This run uses the IHP SG13G2 PDK with a modified .lib file. The gates' delay, capacitance and power values were changed, so the results differ from those of the original IHP SG13G2. The other PDK files (.lef, .gds, wire RC) are unchanged.

**src/rtl/bellek_hakemi_pkg.sv**
```systemverilog
// Shared definitions for the two-requester memory arbiter: FSM state
// encoding, requester ids and default bus widths.
package bellek_hakemi_pkg;

  localparam int VARSAYILAN_VERI_BIT  = 32;
  localparam int VARSAYILAN_ADRES_BIT = 32;

  // Requester ids; also used as the round-robin owner value.
  localparam logic ISTEKCI_ISLEMCI   = 1'b0;
  localparam logic ISTEKCI_YUKLEYICI = 1'b1;

  typedef enum logic [1:0] {
    BOSTA  = 2'd0,
    ERISIM = 2'd1,
    BEKLE  = 2'd2
  } durum_t;

endpackage

```
**src/rtl/bellek_hakemi_if.sv**
```systemverilog
// Bus bundle between the two requesters, the arbiter and the memory port.
// slave: arbiter view; master: requester/memory side view.
interface bellek_hakemi_if
  import bellek_hakemi_pkg::*;
#(
  parameter int VERI_BIT  = VARSAYILAN_VERI_BIT,
  parameter int ADRES_BIT = VARSAYILAN_ADRES_BIT
);

  logic                 m0_istek;
  logic                 m0_yaz;
  logic [ADRES_BIT-1:0] m0_adres;
  logic [VERI_BIT-1:0]  m0_yaz_veri;
  logic                 m0_hazir;
  logic [VERI_BIT-1:0]  m0_oku_veri;
  logic                 m0_oku_gecerli;

  logic                 m1_istek;
  logic                 m1_yaz;
  logic [ADRES_BIT-1:0] m1_adres;
  logic [VERI_BIT-1:0]  m1_yaz_veri;
  logic                 m1_hazir;
  logic [VERI_BIT-1:0]  m1_oku_veri;
  logic                 m1_oku_gecerli;
  logic                 m1_hata;

  logic [ADRES_BIT-1:0] bellek_adres;
  logic [VERI_BIT-1:0]  bellek_yaz_veri;
  logic                 bellek_yaz;
  logic [VERI_BIT-1:0]  bellek_oku_veri;

  modport slave (
    input  m0_istek, m0_yaz, m0_adres, m0_yaz_veri,
    output m0_hazir, m0_oku_veri, m0_oku_gecerli,
    input  m1_istek, m1_yaz, m1_adres, m1_yaz_veri,
    output m1_hazir, m1_oku_veri, m1_oku_gecerli, m1_hata,
    output bellek_adres, bellek_yaz_veri, bellek_yaz,
    input  bellek_oku_veri
  );

  modport master (
    output m0_istek, m0_yaz, m0_adres, m0_yaz_veri,
    input  m0_hazir, m0_oku_veri, m0_oku_gecerli,
    output m1_istek, m1_yaz, m1_adres, m1_yaz_veri,
    input  m1_hazir, m1_oku_veri, m1_oku_gecerli, m1_hata,
    input  bellek_adres, bellek_yaz_veri, bellek_yaz,
    output bellek_oku_veri
  );

endinterface

```
**src/rtl/bellek_hakemi_hakem_rr_secici.sv**
```systemverilog
// Combinational two-way round-robin pick. On a tie the requester that did
// not own the bus last time wins.
module hakem_rr_secici (
  input  logic istek0,
  input  logic istek1,
  input  logic son_sahip,
  output logic secim_id,
  output logic secim_gecerli
);

  assign secim_gecerli = istek0 | istek1;
  // Tie goes to the non-owner; otherwise the single requester.
  assign secim_id      = (istek0 && istek1) ? ~son_sahip : istek1;

endmodule

```
**src/rtl/bellek_hakemi.sv**
```systemverilog
// bellek_hakemi: shares one memory port between the core (requester 0)
// and the loader/DMA (requester 1). One transaction at a time:
// BOSTA (accept) -> ERISIM (1 access cycle) -> optional BEKLE (read latency).
// Optional write protection for requester 1: define BELLEK_HAKEMI_KORUMA_EN.
module bellek_hakemi
  import bellek_hakemi_pkg::*;
#(
  parameter int                   VERI_BIT     = VARSAYILAN_VERI_BIT,
  parameter int                   ADRES_BIT    = VARSAYILAN_ADRES_BIT,
  parameter int                   OKU_GECIKME  = 0,
  parameter int                   SAYAC_BIT    = 4,
  parameter logic [ADRES_BIT-1:0] KORUMA_TABAN = 32'h8000_0000,
  parameter logic [ADRES_BIT-1:0] KORUMA_BOYUT = 32'h0000_1000
) (
  input logic            clk,
  input logic            rst,
  bellek_hakemi_if.slave bus
);

  localparam logic [ADRES_BIT:0] KORUMA_SON = {1'b0, KORUMA_TABAN} + {1'b0, KORUMA_BOYUT};

  durum_t               durum;
  logic                 son_sahip;
  logic                 sahip;
  logic                 yaz_reg;
  logic [SAYAC_BIT-1:0] sayac;
  logic [VERI_BIT-1:0]  oku_veri_reg [2];
  logic [1:0]           gecerli_reg;
  logic                 bellek_yaz_reg;
  logic                 hata_reg;
  logic [ADRES_BIT-1:0] adres_reg;
  logic [VERI_BIT-1:0]  yaz_veri_reg;

  logic                 secim_id;
  logic                 secim_gecerli;
  logic                 kabul;
  logic                 sec_yaz;
  logic [ADRES_BIT-1:0] sec_adres;
  logic [VERI_BIT-1:0]  sec_veri;
  logic                 pencere_icinde;
  logic                 korumali;

  hakem_rr_secici u_secici (
    .istek0        (bus.m0_istek),
    .istek1        (bus.m1_istek),
    .son_sahip     (son_sahip),
    .secim_id      (secim_id),
    .secim_gecerli (secim_gecerli)
  );

  // A grant only exists while idle and out of reset.
  assign kabul = rst && (durum == BOSTA) && secim_gecerli;

  // Route the granted requester's transaction fields.
  always_comb begin
    sec_yaz   = bus.m0_yaz;
    sec_adres = bus.m0_adres;
    sec_veri  = bus.m0_yaz_veri;
    if (secim_id == ISTEKCI_YUKLEYICI) begin
      sec_yaz   = bus.m1_yaz;
      sec_adres = bus.m1_adres;
      sec_veri  = bus.m1_yaz_veri;
    end
  end

  assign pencere_icinde = ({1'b0, sec_adres} >= {1'b0, KORUMA_TABAN}) &&
                          ({1'b0, sec_adres} <  KORUMA_SON);

`ifdef BELLEK_HAKEMI_KORUMA_EN
  // Loader writes into the protected window are dropped and flagged.
  assign korumali = sec_yaz && (secim_id == ISTEKCI_YUKLEYICI) && pencere_icinde;
`else
  // Window decode stays elaborated but never gates a write in this build.
  assign korumali = pencere_icinde & 1'b0;
`endif

  // Arbiter FSM: accept, one access cycle, optional latency wait, capture.
  always_ff @(posedge clk or negedge rst) begin
    if (!rst) begin
      durum           <= BOSTA;
      son_sahip       <= ISTEKCI_YUKLEYICI;
      sahip           <= ISTEKCI_ISLEMCI;
      yaz_reg         <= 1'b0;
      sayac           <= '0;
      oku_veri_reg[0] <= '0;
      oku_veri_reg[1] <= '0;
      gecerli_reg     <= 2'b00;
      bellek_yaz_reg  <= 1'b0;
      hata_reg        <= 1'b0;
      adres_reg       <= '0;
      yaz_veri_reg    <= '0;
    end else begin
      bellek_yaz_reg <= 1'b0;
      hata_reg       <= 1'b0;
      gecerli_reg    <= 2'b00;
      case (durum)
        BOSTA: begin
          if (kabul) begin
            adres_reg      <= sec_adres;
            yaz_veri_reg   <= sec_veri;
            yaz_reg        <= sec_yaz;
            sahip          <= secim_id;
            son_sahip      <= secim_id;
            bellek_yaz_reg <= sec_yaz && !korumali;
            hata_reg       <= korumali;
            durum          <= ERISIM;
          end
        end
        ERISIM: begin
          if (yaz_reg) begin
            durum <= BOSTA;
          end else if (OKU_GECIKME == 0) begin
            oku_veri_reg[sahip] <= bus.bellek_oku_veri;
            gecerli_reg[sahip]  <= 1'b1;
            durum               <= BOSTA;
          end else begin
            sayac <= SAYAC_BIT'(OKU_GECIKME);
            durum <= BEKLE;
          end
        end
        BEKLE: begin
          sayac <= sayac - 1'b1;
          if (sayac == SAYAC_BIT'(1)) begin
            oku_veri_reg[sahip] <= bus.bellek_oku_veri;
            gecerli_reg[sahip]  <= 1'b1;
            durum               <= BOSTA;
          end
        end
        default: durum <= BOSTA;
      endcase
    end
  end

  assign bus.m0_hazir       = kabul && (secim_id == ISTEKCI_ISLEMCI);
  assign bus.m1_hazir       = kabul && (secim_id == ISTEKCI_YUKLEYICI);
  assign bus.m0_oku_veri    = oku_veri_reg[0];
  assign bus.m1_oku_veri    = oku_veri_reg[1];
  assign bus.m0_oku_gecerli = gecerli_reg[0];
  assign bus.m1_oku_gecerli = gecerli_reg[1];
  assign bus.m1_hata        = hata_reg;
  assign bus.bellek_adres    = adres_reg;
  assign bus.bellek_yaz_veri = yaz_veri_reg;
  assign bus.bellek_yaz      = bellek_yaz_reg;

endmodule

```
**src/flat_wrapper.sv**
```systemverilog
// flat-port wrapper written by rule: the top's interface ports become plain ports
module bellek_hakemi_flat import bellek_hakemi_pkg::*;
#(
  parameter int                   VERI_BIT     = VARSAYILAN_VERI_BIT,
  parameter int                   ADRES_BIT    = VARSAYILAN_ADRES_BIT,
  parameter int                   OKU_GECIKME  = 0,
  parameter int                   SAYAC_BIT    = 4,
  parameter logic [ADRES_BIT-1:0] KORUMA_TABAN = 32'h8000_0000,
  parameter logic [ADRES_BIT-1:0] KORUMA_BOYUT = 32'h0000_1000
)
  (clk, rst, bus_m0_istek, bus_m0_yaz, bus_m0_adres, bus_m0_yaz_veri, bus_m0_hazir, bus_m0_oku_veri, bus_m0_oku_gecerli, bus_m1_istek, bus_m1_yaz, bus_m1_adres, bus_m1_yaz_veri, bus_m1_hazir, bus_m1_oku_veri, bus_m1_oku_gecerli, bus_m1_hata, bus_bellek_adres, bus_bellek_yaz_veri, bus_bellek_yaz, bus_bellek_oku_veri);
  bellek_hakemi_if #(.VERI_BIT(VERI_BIT), .ADRES_BIT(ADRES_BIT)) bus_i ();
  input logic clk;
  input logic rst;
  input wire logic [$bits(bus_i.m0_istek)-1:0] bus_m0_istek;
  input wire logic [$bits(bus_i.m0_yaz)-1:0] bus_m0_yaz;
  input wire logic [$bits(bus_i.m0_adres)-1:0] bus_m0_adres;
  input wire logic [$bits(bus_i.m0_yaz_veri)-1:0] bus_m0_yaz_veri;
  output wire logic [$bits(bus_i.m0_hazir)-1:0] bus_m0_hazir;
  output wire logic [$bits(bus_i.m0_oku_veri)-1:0] bus_m0_oku_veri;
  output wire logic [$bits(bus_i.m0_oku_gecerli)-1:0] bus_m0_oku_gecerli;
  input wire logic [$bits(bus_i.m1_istek)-1:0] bus_m1_istek;
  input wire logic [$bits(bus_i.m1_yaz)-1:0] bus_m1_yaz;
  input wire logic [$bits(bus_i.m1_adres)-1:0] bus_m1_adres;
  input wire logic [$bits(bus_i.m1_yaz_veri)-1:0] bus_m1_yaz_veri;
  output wire logic [$bits(bus_i.m1_hazir)-1:0] bus_m1_hazir;
  output wire logic [$bits(bus_i.m1_oku_veri)-1:0] bus_m1_oku_veri;
  output wire logic [$bits(bus_i.m1_oku_gecerli)-1:0] bus_m1_oku_gecerli;
  output wire logic [$bits(bus_i.m1_hata)-1:0] bus_m1_hata;
  output wire logic [$bits(bus_i.bellek_adres)-1:0] bus_bellek_adres;
  output wire logic [$bits(bus_i.bellek_yaz_veri)-1:0] bus_bellek_yaz_veri;
  output wire logic [$bits(bus_i.bellek_yaz)-1:0] bus_bellek_yaz;
  input wire logic [$bits(bus_i.bellek_oku_veri)-1:0] bus_bellek_oku_veri;
  assign bus_i.m0_istek = bus_m0_istek;
  assign bus_i.m0_yaz = bus_m0_yaz;
  assign bus_i.m0_adres = bus_m0_adres;
  assign bus_i.m0_yaz_veri = bus_m0_yaz_veri;
  assign bus_m0_hazir = bus_i.m0_hazir;
  assign bus_m0_oku_veri = bus_i.m0_oku_veri;
  assign bus_m0_oku_gecerli = bus_i.m0_oku_gecerli;
  assign bus_i.m1_istek = bus_m1_istek;
  assign bus_i.m1_yaz = bus_m1_yaz;
  assign bus_i.m1_adres = bus_m1_adres;
  assign bus_i.m1_yaz_veri = bus_m1_yaz_veri;
  assign bus_m1_hazir = bus_i.m1_hazir;
  assign bus_m1_oku_veri = bus_i.m1_oku_veri;
  assign bus_m1_oku_gecerli = bus_i.m1_oku_gecerli;
  assign bus_m1_hata = bus_i.m1_hata;
  assign bus_bellek_adres = bus_i.bellek_adres;
  assign bus_bellek_yaz_veri = bus_i.bellek_yaz_veri;
  assign bus_bellek_yaz = bus_i.bellek_yaz;
  assign bus_i.bellek_oku_veri = bus_bellek_oku_veri;
  bellek_hakemi #(.VERI_BIT(VERI_BIT), .ADRES_BIT(ADRES_BIT), .OKU_GECIKME(OKU_GECIKME), .SAYAC_BIT(SAYAC_BIT), .KORUMA_TABAN(KORUMA_TABAN), .KORUMA_BOYUT(KORUMA_BOYUT)) u_core (.clk(clk), .rst(rst), .bus(bus_i));
endmodule
```
**config.mk**
```make
export PLATFORM = ihp-sg13g2
export DESIGN_NAME = bellek_hakemi_flat
export DESIGN_NICKNAME = d
export VERILOG_FILES = /design/src/rtl/bellek_hakemi_pkg.sv /design/src/rtl/bellek_hakemi_if.sv /design/src/rtl/bellek_hakemi_hakem_rr_secici.sv /design/src/rtl/bellek_hakemi.sv /design/src/flat_wrapper.sv
export SDC_FILE = /design/constraint.sdc
export NUM_CORES = 1
export LEC_CHECK = 0
export ABC_AREA = 1
export BUFFER_PORTS_ARGS = -buffer_cell sg13g2_buf_2
export CAP_MARGIN = 20
export CORE_MARGIN = 20
export CORE_UTILIZATION = 25
export DETAILED_ROUTE_END_ITERATION = 6
export LIB_FILES = /design/modified/sg13g2_stdcell_typ_1p20V_25C.lib
export SYNTH_ARGS = -nofsm -noshare
export SYNTH_HDL_FRONTEND = slang
export SYNTH_SLANG_ARGS = --single-unit
```
**constraint.sdc**
```tcl
create_clock -name clk -period 2.1 [get_ports clk]
set_input_delay 0.63 -clock clk [delete_from_list [all_inputs] [get_ports clk]]
set_output_delay 0.63 -clock clk [all_outputs]
set_load 0.01 [all_outputs]
```
**ihp-sg13g2_excerpts/config.mk**
```make
# From ihp-sg13g2/config.mk (excerpt)
# A value set with ?= is a default, which the design's own settings replace.
export DONT_USE_CELLS += \
sg13g2_lgcp_1 \
sg13g2_sighold \
sg13g2_slgcp_1 \
sg13g2_dfrbp_2
export IO_PLACER_V ?= Metal2
export IO_PLACER_H ?= Metal3
export CORE_MARGIN ?= 17.5
export PLACE_DENSITY ?= 0.65
export MIN_ROUTING_LAYER    ?= Metal2
export MAX_ROUTING_LAYER    ?= Metal5
```
**ihp-sg13g2_excerpts/tech.lef**
```lef
# From ihp-sg13g2/lef/sg13g2_tech.lef (excerpt)
LAYER Metal1
  TYPE ROUTING ;
  DIRECTION HORIZONTAL ;
  PITCH 0.42 ;
  WIDTH 0.16 ;
END Metal1
LAYER Metal2
  TYPE ROUTING ;
  DIRECTION VERTICAL ;
  PITCH 0.48 ;
  WIDTH 0.20 ;
END Metal2
LAYER Metal3
  TYPE ROUTING ;
  DIRECTION HORIZONTAL ;
  PITCH 0.42 ;
  WIDTH 0.20 ;
END Metal3
LAYER Metal4
  TYPE ROUTING ;
  DIRECTION VERTICAL ;
  PITCH 0.48 ;
  WIDTH 0.20 ;
END Metal4
LAYER Metal5
  TYPE ROUTING ;
  DIRECTION HORIZONTAL ;
  PITCH 0.42 ;
  WIDTH 0.20 ;
END Metal5
# From ihp-sg13g2/lef/sg13g2_stdcell.lef (excerpt)
SITE CoreSite
  CLASS CORE ;
  SIZE 0.48 BY 3.78 ;
END CoreSite
```
**ihp-sg13g2_excerpts/setRC.tcl**
```tcl
# From ihp-sg13g2/setRC.tcl (excerpt)
# kohm/um and pF/um, for estimates until the routed wires are extracted.
set_layer_rc -layer Metal2 -resistance 2.53519E-03 -capacitance 1.69121E-04
set_layer_rc -layer Metal3 -resistance 1.54329E-03 -capacitance 1.82832E-04
set_layer_rc -layer Metal4 -resistance 6.31424E-04 -capacitance 1.66454E-04
set_layer_rc -layer Metal5 -resistance 6.84051E-04 -capacitance 8.57431E-05
set_wire_rc -signal -resistance 2.07259E-03 -capacitance 1.73072E-04
set_wire_rc -clock -resistance 2.48603E-03 -capacitance 1.44812E-04
```
**ihp-sg13g2_excerpts/modified/cells.lib**
```liberty
/* Modified .lib (not the original IHP SG13G2 values) */
/* An excerpt, not the whole library; the values are the modified ones that the flow read. It holds,
   for a selection of cell families, the type with the most instances after synthesis (run 1). It
   also covers part of the worst setup path after layout (run 1). Some of that path's arcs have
   their delay table, with only the index points near the path's slews and loads. Further tables are
   examples, with their first few index points only. Other cells, attributes and tables are omitted.
   */
/* /design/modified/sg13g2_stdcell_typ_1p20V_25C.lib (modified) */
library (sg13g2_stdcell_typ_1p20V_25C) {
  delay_model : table_lookup;
  capacitive_load_unit (1,pf);
  leakage_power_unit : "1pW";
  time_unit : "1ns";
  voltage_unit : "1V";
  nom_voltage : 1.2;
  power_lut_template (POWER_7x7ds1) {
    variable_1 : input_transition_time;
    variable_2 : total_output_net_capacitance;
  }
  lu_table_template (TIMING_DELAY_7x7ds1) {
    variable_1 : input_net_transition;
    variable_2 : total_output_net_capacitance;
  }
  power_lut_template (passive_POWER_7x1ds1) {
    variable_1 : input_transition_time;
  }
  cell (sg13g2_a21oi_1) {
    area : 9.072;
    cell_leakage_power : 77.8444;
    pin (Y) {
      direction : "output";
      function : "!((A1*A2)+B1)";
      max_capacitance : 0.3;
    }
    pin (A1) {
      direction : "input";
      capacitance : 0.0029235;
    }
    pin (A2) {
      direction : "input";
      capacitance : 0.00295801;
    }
    pin (B1) {
      direction : "input";
      capacitance : 0.00279194;
    }
  }
  cell (sg13g2_a21oi_2) {
    area : 14.5152;
    pin (Y) {
      direction : "output";
      function : "!((A1*A2)+B1)";
      max_capacitance : 0.6;
      timing () {
        related_pin : "A2";
        timing_sense : negative_unate;
        timing_type : combinational;
        cell_rise (TIMING_DELAY_7x7ds1) {
          index_1 ("0.0186, 0.0966");
          index_2 ("0.001, 0.0468, 0.078");
          values ( \
            "0.0764931, 0.278585, 0.414079", \
            "0.117823, 0.328284, 0.46397" \
          );
        }
      }
    }
    pin (A1) {
      direction : "input";
      capacitance : 0.00563865;
    }
    pin (A2) {
      direction : "input";
      capacitance : 0.00589787;
    }
    pin (B1) {
      direction : "input";
      capacitance : 0.00547091;
    }
  }
  cell (sg13g2_buf_1) {
    area : 7.2576;
    pin (X) {
      direction : "output";
      function : "A";
      max_capacitance : 0.3;
      timing () {
        related_pin : "A";
        timing_sense : positive_unate;
        timing_type : combinational;
        cell_rise (TIMING_DELAY_7x7ds1) {
          index_1 ("0.0186, 0.0966");
          index_2 ("0.001, 0.0234, 0.039");
          values ( \
            "0.0501979, 0.116468, 0.16048", \
            "0.083804, 0.15072, 0.194804" \
          );
        }
      }
    }
    pin (A) {
      direction : "input";
      capacitance : 0.0026708;
    }
  }
  cell (sg13g2_buf_2) {
    area : 9.072;
    cell_leakage_power : 130.712;
    pin (X) {
      direction : "output";
      function : "A";
      max_capacitance : 0.6;
      timing () {
        related_pin : "A";
        timing_sense : positive_unate;
        timing_type : combinational;
        cell_rise (TIMING_DELAY_7x7ds1) {
          index_1 ("0.0186, 0.0966");
          index_2 ("0.001, 0.0468");
          values ( \
            "0.056629, 0.127464", \
            "0.0944435, 0.16637" \
          );
        }
      }
    }
    pin (A) {
      direction : "input";
      capacitance : 0.00309073;
    }
  }
  cell (sg13g2_dfrbpq_1) {
    area : 48.9888;
    cell_leakage_power : 255.258;
    pin (Q) {
      direction : "output";
      function : "IQ";
      max_capacitance : 0.3;
      timing () {
        related_pin : "CLK";
        timing_sense : non_unate;
        timing_type : rising_edge;
        cell_rise (TIMING_DELAY_7x7ds1) {
          index_1 ("0.0186, 0.0966");
          index_2 ("0.001, 0.0234");
          values ( \
            "0.146933, 0.208263", \
            "0.18225, 0.24412" \
          );
        }
      }
    }
    pin (CLK) {
      direction : "input";
      capacitance : 0.00307434;
      internal_power () {
        rise_power (passive_POWER_7x1ds1) {
          index_1 ("0.0186, 0.0966");
          values ( \
            "0.0124829, 0.0120464" \
          );
        }
      }
    }
    pin (D) {
      direction : "input";
      capacitance : 0.00157578;
    }
    pin (RESET_B) {
      direction : "input";
      capacitance : 0.00564619;
    }
    ff (IQ,IQN) {
      clear : "RESET_B'";
      clocked_on : "CLK";
      next_state : "D";
    }
  }
  cell (sg13g2_inv_1) {
    area : 5.4432;
    cell_leakage_power : 34.6518;
    pin (Y) {
      direction : "output";
      function : "!(A)";
      max_capacitance : 0.3;
      timing () {
        related_pin : "A";
        timing_sense : negative_unate;
        timing_type : combinational;
        cell_rise (TIMING_DELAY_7x7ds1) {
          index_1 ("0.0186, 0.0966");
          index_2 ("0.001, 0.0234");
          values ( \
            "0.031464, 0.129892", \
            "0.0609451, 0.19489" \
          );
        }
        cell_fall (TIMING_DELAY_7x7ds1) {
          index_1 ("0.0186, 0.0966");
          index_2 ("0.001, 0.0234");
          values ( \
            "0.0304222, 0.110387", \
            "0.0607168, 0.18031" \
          );
        }
      }
      internal_power () {
        related_pin : "A";
        rise_power (POWER_7x7ds1) {
          index_1 ("0.0186, 0.0966, 0.174");
          index_2 ("0.001, 0.0234, 0.039");
          values ( \
            "0.00135135, 0.00173775, 0.00173244", \
            "0.00135095, 0.00152266, 0.00159088", \
            "0.00151425, 0.00147308, 0.0015143" \
          );
        }
      }
    }
    pin (A) {
      direction : "input";
      capacitance : 0.00235131;
    }
  }
  cell (sg13g2_mux2_1) {
    area : 18.144;
    cell_leakage_power : 120.706;
    pin (X) {
      direction : "output";
      function : "(!S*A0)+(S*A1)";
      max_capacitance : 0.3;
      timing () {
        related_pin : "A0";
        timing_sense : positive_unate;
        timing_type : combinational;
        cell_rise (TIMING_DELAY_7x7ds1) {
          index_1 ("0.0186, 0.0966");
          index_2 ("0.001, 0.0234");
          values ( \
            "0.087094, 0.164946", \
            "0.126244, 0.204463" \
          );
        }
      }
    }
    pin (A0) {
      direction : "input";
      capacitance : 0.00344788;
    }
    pin (A1) {
      direction : "input";
      capacitance : 0.00357692;
    }
    pin (S) {
      direction : "input";
      capacitance : 0.00626238;
    }
  }
  cell (sg13g2_nand2_1) {
    area : 7.2576;
    cell_leakage_power : 60.9342;
    pin (Y) {
      direction : "output";
      function : "!(A*B)";
      max_capacitance : 0.3;
      timing () {
        related_pin : "A";
        timing_sense : negative_unate;
        timing_type : combinational;
        cell_fall (TIMING_DELAY_7x7ds1) {
          index_1 ("0.0186, 0.0966");
          index_2 ("0.001, 0.0234");
          values ( \
            "0.0431135, 0.177523", \
            "0.0756916, 0.236807" \
          );
        }
      }
      internal_power () {
        related_pin : "B";
        rise_power (POWER_7x7ds1) {
          index_1 ("0.0186, 0.0966");
          index_2 ("0.001, 0.0234, 0.039");
          values ( \
            "0.00170715, 0.00183627, 0.00181467", \
            "0.00157364, 0.00171714, 0.00172169" \
          );
        }
      }
    }
    pin (A) {
      direction : "input";
      capacitance : 0.00349198;
    }
    pin (B) {
      direction : "input";
      capacitance : 0.00360353;
    }
  }
  cell (sg13g2_nor2_1) {
    area : 7.2576;
    cell_leakage_power : 55.5587;
    pin (Y) {
      direction : "output";
      function : "!(A+B)";
      max_capacitance : 0.3;
      timing () {
        related_pin : "A";
        timing_sense : negative_unate;
        timing_type : combinational;
        cell_rise (TIMING_DELAY_7x7ds1) {
          index_1 ("0.0186, 0.0966, 0.174");
          index_2 ("0.001, 0.0234");
          values ( \
            "0.0729893, 0.300876", \
            "0.114162, 0.35503", \
            "0.136534, 0.402281" \
          );
        }
      }
    }
    pin (A) {
      direction : "input";
      capacitance : 0.00328393;
    }
    pin (B) {
      direction : "input";
      capacitance : 0.00315258;
    }
  }
  cell (sg13g2_o21ai_1) {
    area : 9.072;
    cell_leakage_power : 83.5824;
    pin (Y) {
      direction : "output";
      function : "!((A1+A2)*B1)";
      max_capacitance : 0.3;
      timing () {
        related_pin : "A1";
        timing_sense : negative_unate;
        timing_type : combinational;
        cell_rise (TIMING_DELAY_7x7ds1) {
          index_1 ("0.0186, 0.0966, 0.174");
          index_2 ("0.001, 0.0234");
          values ( \
            "0.098257, 0.328732", \
            "0.140162, 0.376367", \
            "0.167409, 0.417135" \
          );
        }
      }
    }
    pin (A1) {
      direction : "input";
      capacitance : 0.00333783;
    }
    pin (A2) {
      direction : "input";
      capacitance : 0.00330719;
    }
    pin (B1) {
      direction : "input";
      capacitance : 0.00317753;
    }
  }
  cell (sg13g2_tielo) {
    area : 7.2576;
    cell_leakage_power : 32.3949;
    pin (L_LO) {
      direction : "output";
      function : "0";
    }
  }
}
```
# results with the modified .lib
Word level (Yosys, flattened, before mapping)
Cells that the tools add are included.

word-level totals
  output and inout bits = 134
  register bits = 140

cells by class
  magnitude comparators = 4
  reduce and logical (&&, ||, !) cells = 12
  eq/ne operators = 6
  add/subtract/negate cells = 1
  bitwise operators = 4
  multiplexer cells = 20

operator list
  cell                 number
  $mux 64              2
  $pmux 64 s2          1
  $mux 32              3
  $bwmux 64            1
  $demux 32 s1         1
  $mux 2               4
  $pmux 2 s2           2
  $logic_and 1x1->1    7
  $mux 1               5
  $eq 4x1->1 const B   1
  $ne 2x1->1 const B   2
  $reduce_and 2->1     2
  $sub 4x1->4 const B  1
  $reduce_and 3->1     1
  $eq 2x1->1 const B   1
  $eq 2x2->1 const B   1
  $ge 2x2->1 const B   1
  $logic_not 2->1      1
  $lt 1x2->1 const B   1
  $lt 2x1->1 const B   1
  $ne 2x2->1 const B   1
  $not 1->1            2
  $not 1->2            1
  $reduce_bool 2->1    1
  other kinds (3)      3

Longest topological paths before layout
Gate-level depths: netlist (run 1).

  word-level depth = 8
  mapped depth = 9
  depth with buffers taken out = 6

Cells and area by module
Synthesis (run 1) repeated with hierarchy kept, for this count alone.

unflattened totals
  cell total of the unflattened synthesis = 803
  area, all modules = 12867.7 um^2

modules (own cells, without submodules)
  module           cells each  area an instance (um^2)  times used
  bellek_hakemi    800         12833.3                  1
  hakem_rr_secici  3           34.5                     1

Least setup slack after synthesis (run 1)
No wires, ideal clock.

  kind = in2out
  start point = input port rst
  end point = output port bus_m0_hazir
  path slack = 0.244 ns
  buffers on the path = 2
  stages on the path = 6
  data arrival time = 1.226 ns
  cells stage by stage = nand2_2 a21oi_2 buf_4 buf_2 nand2_1 inv_1

on the way
  cells in the longest elaborated chain, start to end = 3

ends and longest elaborated chain
  what                            line                  text
  from (decl)                     flat_wrapper.sv:14    input logic rst;
  $logic_and 1x1->1 (2 in a row)  bellek_hakemi.sv:52   assign kabul = rst && (durum == BOSTA) && secim_gecerli;
  $logic_and 1x1->1               bellek_hakemi.sv:134  assign bus.m0_hazir = kabul && (secim_id == ISTEKCI_ISLEMCI);
  to (decl)                       flat_wrapper.sv:19    output wire logic [$bits(bus_i.m0_hazir)-1:0] bus_m0_hazir;

No other way between the ends.

Worst setup path after layout (run 1)
  start point = input port bus_m1_istek
  end point = output port bus_m0_hazir

on the way
  cells in the longest elaborated chain, start to end = 4
  elaborated cells between the ends (all ways) = 6
  classes of those cells = 1 x mux; 2 x bitwise; 3 x reduce/logical

ends and longest elaborated chain
  what                 line                                 text
  from (decl)          flat_wrapper.sv:22                   input wire logic [$bits(bus_i.m1_istek)-1:0] bus_m1_istek;
  $logic_and 1x1->1    bellek_hakemi_hakem_rr_secici.sv:13  assign secim_id = (istek0 && istek1) ? ~son_sahip : istek1;
  $mux 1               bellek_hakemi_hakem_rr_secici.sv:13
  $not 1->1            bellek_hakemi.sv:134
  $logic_and 1x1->1 *  bellek_hakemi.sv:134

Every way passes the cells marked *; elsewhere a longest branch is shown, timed or not.

The excerpt's cells in the synthesized netlist (run 1)
instances and area
  library cell                  number  total area (um^2)
  nand2_1                       226     1640.2
  inv_1                         168     914.5
  dfrbpq_1                      135     6613.5
  o21ai_1                       31      281.2
  a21oi_1                       29      263.1
  nor2_1                        29      210.5
  buf_2                         23      208.7
  buf_1                         21      152.4
  mux2_1                        6       108.9
  a21oi_2                       1       14.5
  tielo                         1       7.3
  types not in the excerpt (7)  145     1397.1
  total                         815     11811.7

Cell delays on the worst setup path of the routed design (run 1)
Extracted parasitics: loads include the wires, and delays are computed at the effective capacitance, not at the whole load.

launch
  kind = in2out
  arrival at the input port = 0.6300 ns

arcs
  library cell  pins     edge in and out  input wire delay (ns)  input transition (ns)  fanout  load capacitance (pF)  cell delay (ns)  arrival at the output (ns)
  buf_2         A to X   rise to rise     0.0000                 0.0001                 7       0.0356                 0.1007           0.7308
  inv_1         A to Y   rise to fall     0.0005                 0.0819                 1       0.0062                 0.0809           0.8122
  a21oi_2       A2 to Y  fall to rise     0.0000                 0.0548                 2       0.0078                 0.1262           0.9385
  buf_1         A to X   rise to rise     0.0001                 0.0930                 2       0.0094                 0.1071           1.0457
  nand2_1       A to Y   rise to fall     0.0001                 0.0489                 2       0.0083                 0.1032           1.1490
  inv_1         A to Y   fall to rise     0.0001                 0.0882                 1       0.0103                 0.1117           1.2607
  buf_2         A to X   rise to rise     0.0002                 0.0921                 1       0.0169                 0.1171           1.3780

end of the path
  data arrival time = 1.3783 ns
  required time = 1.4700 ns
  path slack = 0.0917 ns

# results with the modified .lib
==> results.yml, run 1 <==
status:
  status: "finished with violations"
  violations: "max-fanout violations"
floorplan:
  pin_count: 300
  start_util: 0.257
  placementRows: 56
  nWellTaps: 0
  die_x_um: 257
  dieArea_um2: 66200
  core_area_um2: 45900
  die_h_um: 257
global_routing:
  grt_pass1_wl_um: 49300
  grt_max_degree: 17
  antenna_found_initial: 0
  grt.overflow.total: 0
  grt_usage: 0.0665
  grt_pass1_vias: 6733
setup_path:
  endpoint_kind: "primary output"
  crit_path_start_kind: "input pin"
  crit_fanout: 7
  reg2reg_slack_ns: 0.51
  r2r-start: "u_core.durum[0]$_DFFE_PN0P_"
  reg2reg_to: "u_core.bus.bellek_yaz_veri[25]$_DFFE_PN0P_"
  cp_slowest_cell: "a21oi_2"
  path_delay_family: "buffers and inverters"
  cp_slowest_stage_delay_ns: 0.13
  required_ns: 1.47
  reg2reg_depth: 10
  crit_type: "input pin to primary output"
  path_buf_inv: 5
  critPathArrivalTime_ns: 1.38
  cp_cell_sequence: "buf_2, inv_1, a21oi_2, buf_1, nand2_1, inv_1, buf_2"
synthesis:
  yosysTopAreaCellShare: 0.560
  netlist_top_cells_area: "dfrbpq_1, nand2_1, nand3_1"
  synthFlopType: "dfrbpq_1"
  postSynthAreaPerCell_um2: 14.5
  synth_common_cells: "nand2_1, inv_1, dfrbpq_1"
  synth_area_um2: 11800
  yosysMostFrequentCell: "nand2_1"
  synth-seq-cells: 135
  netlist_instances: 815
  syn_nets: 981
  yosys.area.top_type: "dfrbpq_1"
  seq_area_frac_synth: 0.560
  ys.warnings.count: 1
  yosysUniqueCellTypes: 18
finish:
  fin_util: 0.359
  syn_to_final_growth_pct: 39.5
  drive_gt1_frac: 0.310
  final_nets: 1390
  stdcell_count: 1229
  antenna_cells: 0
sta:
  setup_viol: 0
  min_period_over_period: 0.956
  fanout_violations: 1
  fin_ws_ns: 0.0917
  finClkSkew_ns: 0.0120
  finalHoldViolCount: 0
  min_period_ns: 2.01
  rsz0062_at_grt: "no"
  max_clock_freq_mhz: 498
  worst_pin_slew_ns: 0.533
  maxSlewHeadroom: 0.787
  tns_ns: 0
  slew_violations: 0
clock_tree:
  cts.sinks: 135
  cts_root_buffer: "buf_8"
  cts_setup_buffers: 0
  clock_latency_ns: 0.40
  cts_made_buffers: 49
  cts_tree: "done"
  cts.htree.levels: 5
  cts.repair.resized: 0
  path_clk_slew_ns: 0.02
  clock_path_buffers: 3
  cts_hold_buf: 0
hold_path:
  hold_path_depth: 2
  min_to: "u_core.bus.m1_oku_veri[21]$_DFFE_PN0P_"
  hold_start: "u_core.bus.m1_oku_veri[21]$_DFFE_PN0P_"
  holdCritPathClass: "flip-flop to flip-flop"
placed_design:
  dp_slack_ns: -0.0869
  dp_cells: 1173
  port_buffers: 298
  place_hpwl_um: 27900
  gp_congestion: 0.590
detailed_routing:
  routed_via_density: 5.10
  avgRoutedWirePerCell_um: 27.0
  firstDrtPassIters: 4
  detail-route-antenna-nets: 0
  drt_iter0_drc: 238
  drt-total-wl_um: 33200
  vias: 6271
  drc: 0
power:
  p_per_area_nw_per_um2: 618
  p_leak_nw: 1110
  p_total_w: 0.0102
  ir_worst_vdd_v: 0.00620
run:
  drv_cap: 0
## layer usage
layer   up-vias  global-route usage  routed length [um]  part of all wire
Metal1     3410                   -                   -                 -
Metal2     2786               0.164               17700              0.53
Metal4        0             0.00145                 615             0.019
Metal5        -                   0                   0                 0
Metal3       75               0.107               14900              0.45
## layout make-up
class                      count  area (um2)
sequential                   135        6610
clock buffer                  56        1570
timing repair buffer         409        3590
multi-input combinational    457        3750
fill                        3036       29500
tie                            1        7.26
inverter                     171         943
## worst max path at each step
stage / from / endpoint / slack, ns / depth (start not counted)
6_report: bus_m1_istek / bus_m0_hazir / 0.09 / 7
5_1_grt: bus_m1_istek / bus_m0_hazir / 0.02 / 7
4_1_cts: bus_m1_istek / bus_m0_hazir / 0.09 / 7
3_5_place_dp: bus_m1_istek / u_core.bus.bellek_yaz_veri[30]$_DFFE_PN0P_ / -0.09 / 10
3_3_place_gp: bus_m1_istek / u_core.bus.bellek_adres[22]$_DFFE_PN0P_ / 0.08 / 9
2_1_floorplan: rst / bus_m0_hazir / 0.24 / 6
## cell usage in the layout, fill, tap and decap left out
cell / n
mux2_1: 6
a21oi_2: 1
o21ai_1: 31
buf_2: 321
nor2_1: 29
nand2_2: 3
buf_8: 36
inv_2: 1
dfrbpq_1: 135
nor3_1: 1
buf_4: 1
inv_1: 168
nand3_1: 131
nand2_1: 226
inv_4: 2
buf_16: 16
buf_1: 91
a21oi_1: 29
tielo: 1
## power by group
| part | total (W) | switching (W) | internal, W |
|---|---|---|---|
| Sequential | 0.00536 | 0.000285 | 0.00508 |
| Combinational | 0.00167 | 0.000952 | 0.000719 |
| Clock | 0.00315 | 0.00105 | 0.00209 |
## worst register-to-register path: cells and delay by family, from the launching register on
| family | cells | stage delay, ns |
|---|---|---|
| buf+inv | 6 | 0.86 |
| simple gates | 3 | 0.32 |
| flops | 1 | 0.18 |
| compound gates | 1 | 0.11 |
## per-stage QoR
step                      instance area [um2]  hold WS (ns)
after floorplan                         11800         0.319
after global placement                  14900         0.311
after detailed placement                14900         0.315
after CTS                               16500         0.324
after global routing                    16500         0.337
final                                   16500         0.323
## logic make-up after synthesis
kind of cell    synth area share
buf+inv                    0.122
mux                      0.00922
compound gates            0.0473
simple gates               0.261
other cells             0.000614
flops                      0.560
Note: power is estimated with default switching activity, not from simulation.
==> inputs of run 2 (changes only) <==
Settings changed: SYNTH_HIERARCHICAL set to 1.
# results with the modified .lib
==> results.yml, run 2 <==
power:
  seq_power_share: 0.522
  combPwrFrac: 0.176
  p_total_w: 0.0104
  clkPwrFrac: 0.302
  switching_share: 0.235
  internal_power_w: 0.00793
  switchingPower_w: 0.00244
  ir_worst_vdd_v: 0.00671
  p_per_area_nw_per_um2: 609
  p_leak_nw: 1260
global_routing:
  grt_usage: 0.0634
  grt_pass1_vias: 7168
  grt.overflow.total: 0
  grt_pass1_wl_um: 51700
  antenna_found_initial: 0
  grt_max_degree: 17
synthesis:
  yosysMostFrequentCell: "nand2_1"
  synth_area_um2: 12900
  yosys.area.top_type: "dfrbpq_1"
  synthFlopType: "dfrbpq_1"
  netlist_top_cells_area: "dfrbpq_1, nand2_1, nand2_2"
  postSynthAreaPerCell_um2: 16.0
  syn_nets: 969
  synth_common_cells: "nand2_1, dfrbpq_1, nand2_2"
  yosysTopAreaCellShare: 0.514
  yosysUniqueCellTypes: 18
  netlist_instances: 803
  synth-seq-cells: 135
  ys.warnings.count: 5
  seq_area_frac_synth: 0.514
setup_path:
  required_ns: 1.47
  crit_type: "input pin to primary output"
  reg2reg_depth: 19
  reg2reg_slack_ns: 0.20
  crit_fanout: 3
  crit_path_start_kind: "input pin"
  critPathArrivalTime_ns: 1.47
  r2r-start: "u_core/durum[0]$_DFFE_PN0P_"
  endpoint_kind: "primary output"
  reg2reg_to: "u_core/sahip$_DFFE_PN0P_"
finish:
  multi_input_area_um2: 4920
  final_nets: 1392
  drive_gt1_frac: 0.383
  fill_cells: 3334
  final_cell_mix: "nand2_1, buf_2, dfrbpq_1"
  final_common_cell: "nand2_1"
  antenna_cells: 0
  seqCellArea_um2: 6610
  syn_to_final_growth_pct: 32.3
sta:
  finClkSkew_ns: 0.00350
  maxSlewHeadroom: 0.883
  min_period_ns: 2.10
  slew_violations: 0
  setup_viol: 1
  max_clock_freq_mhz: 476
  rsz0062_at_grt: "yes"
  tns_ns: -0.00253
  fin_ws_ns: -0.00253
  finalHoldViolCount: 0
  worst_pin_slew_ns: 0.292
  fanout_violations: 1
  min_period_over_period: 1.00
placed_design:
  gp_congestion: 0.616
  port_buffers: 298
  place_hpwl_um: 28300
detailed_routing:
  drc: 0
  detail-route-antenna-nets: 0
  wl_metal2_um: 16400
  drt_iter0_drc: 251
  avgRoutedWirePerCell_um: 27.8
  dr_wl_metal4_um: 592
  drt-total-wl_um: 34200
  vias: 6537
  routed_via_density: 5.31
  dr_wl_metal3_um: 17200
  firstDrtPassIters: 4
floorplan:
  nWellTaps: 0
  core_area_um2: 50500
  pin_count: 300
  die_h_um: 267
  start_util: 0.255
  die_x_um: 267
  placementRows: 59
  dieArea_um2: 71200
hold_path:
  hold_path_depth: 2
  holdCritPathClass: "flip-flop to flip-flop"
  hold_start: "u_core/bus.bellek_yaz_veri[28]$_DFFE_PN0P_"
  min_to: "u_core/bus.bellek_yaz_veri[28]$_DFFE_PN0P_"
clock_tree:
  clock_latency_ns: 0.39
  cts.htree.levels: 5
  path_clk_slew_ns: 0.03
  cts_root_buffer: "buf_8"
  clock_path_buffers: 3
  cts_tree: "done"
  cts.sinks: 135
  cts_made_buffers: 49
status:
  violations: "max-fanout violations, negative setup slack"
  status: "finished with violations"
run:
  drv_cap: 0
run 2: changes by cell type in the layout (fill, tap and decap cells not counted), moves of 31 or more:
cell,change
inv_1,-163
nand2_2,+91
nand4_1,+64
nand3_1,-129
nand2_1,+205
o21ai_1,-31
run 2: metal layers:
layer | vias to the layer above | global-route usage | part of all wire
Metal1 | 3471 | - | -
Metal2 | 2974 | 0.141 | 0.48
Metal3 | 92 | 0.114 | 0.50
Metal4 | 0 | 0.000120 | 0.017
Metal5 | - | 0 | 0
run 2: power by group through the flow:
| stage | clock [W] | sequential [W] | combinational (W) |
|---|---|---|---|
| floorplan | 0 | 0.00552 | 0.000819 |
| global placement | 0 | 0.00544 | 0.00182 |
| detailed placement | 0 | 0.00545 | 0.00184 |
| CTS | 0.00319 | 0.00543 | 0.00186 |
| global route | 0.00331 | 0.00549 | 0.00203 |
| finish | 0.00313 | 0.00542 | 0.00182 |
run 2: how the worst max path moves through the flow:
stage,startpoint,end,slack (ns),depth (start not counted)
2_1_floorplan,bus_m0_istek,bus_m1_hazir,0.13,7
3_3_place_gp,bus_m0_istek,bus_m1_hazir,-0.12,8
3_5_place_dp,bus_m1_istek,bus_m1_hazir,-0.13,9
4_1_cts,bus_m0_istek,bus_m1_hazir,-0.01,8
5_1_grt,bus_m0_istek,bus_m1_hazir,-0.11,9
6_report,bus_m0_istek,bus_m1_hazir,-0.003,9
run 2: worst max-delay path: stages:
cell      delay, ns
buf_16         0.05
nand2b_2       0.12
nand2_2        0.08
nor2_2         0.15
buf_2          0.14
nand2_2        0.09
buf_1          0.09
inv_2          0.04
buf_2          0.09
run 2: final cells by class:
type / instances / share of cell area
flip-flops and latches: 135 / 0.388
multi-input cells: 595 / 0.289
repair buffers: 433 / 0.225
clock buffers: 56 / 0.0921
inverters: 11 / 0.00565
tie cells: 1 / 0.000426
run 2: repair_timing:
action | in CTS | in global routing
setup buffers | 17 | 4
endpoints found under the setup margin | 2 | 3
resized for setup | 8 | 3
hold buffers | 0 | 0
pin swaps | 1 | 0
run 2: per-stage QoR:
step	instances	worst slack (ns)	hold WS (ns)	area, um2	utilization
2_1_floorplan	803	0.130	0.305	12900	-
3_3_place_gp	1157	-0.119	0.320	15300	0.302
3_5_place_dp	1157	-0.129	0.325	15300	0.302
4_1_cts	1230	-0.0141	0.332	17000	0.337
5_1_grt	1231	-0.113	0.346	17000	0.337
6_report	1231	-0.00253	0.327	17000	0.337
run 2: cells by family after synthesis:
family                 Yosys count  synth area share
AOI/OAI and AO/OA                1           0.00113
buffers and inverters           72             0.104
DFF                            135             0.514
other                            1          0.000564
and+or+nand+nor                594             0.380
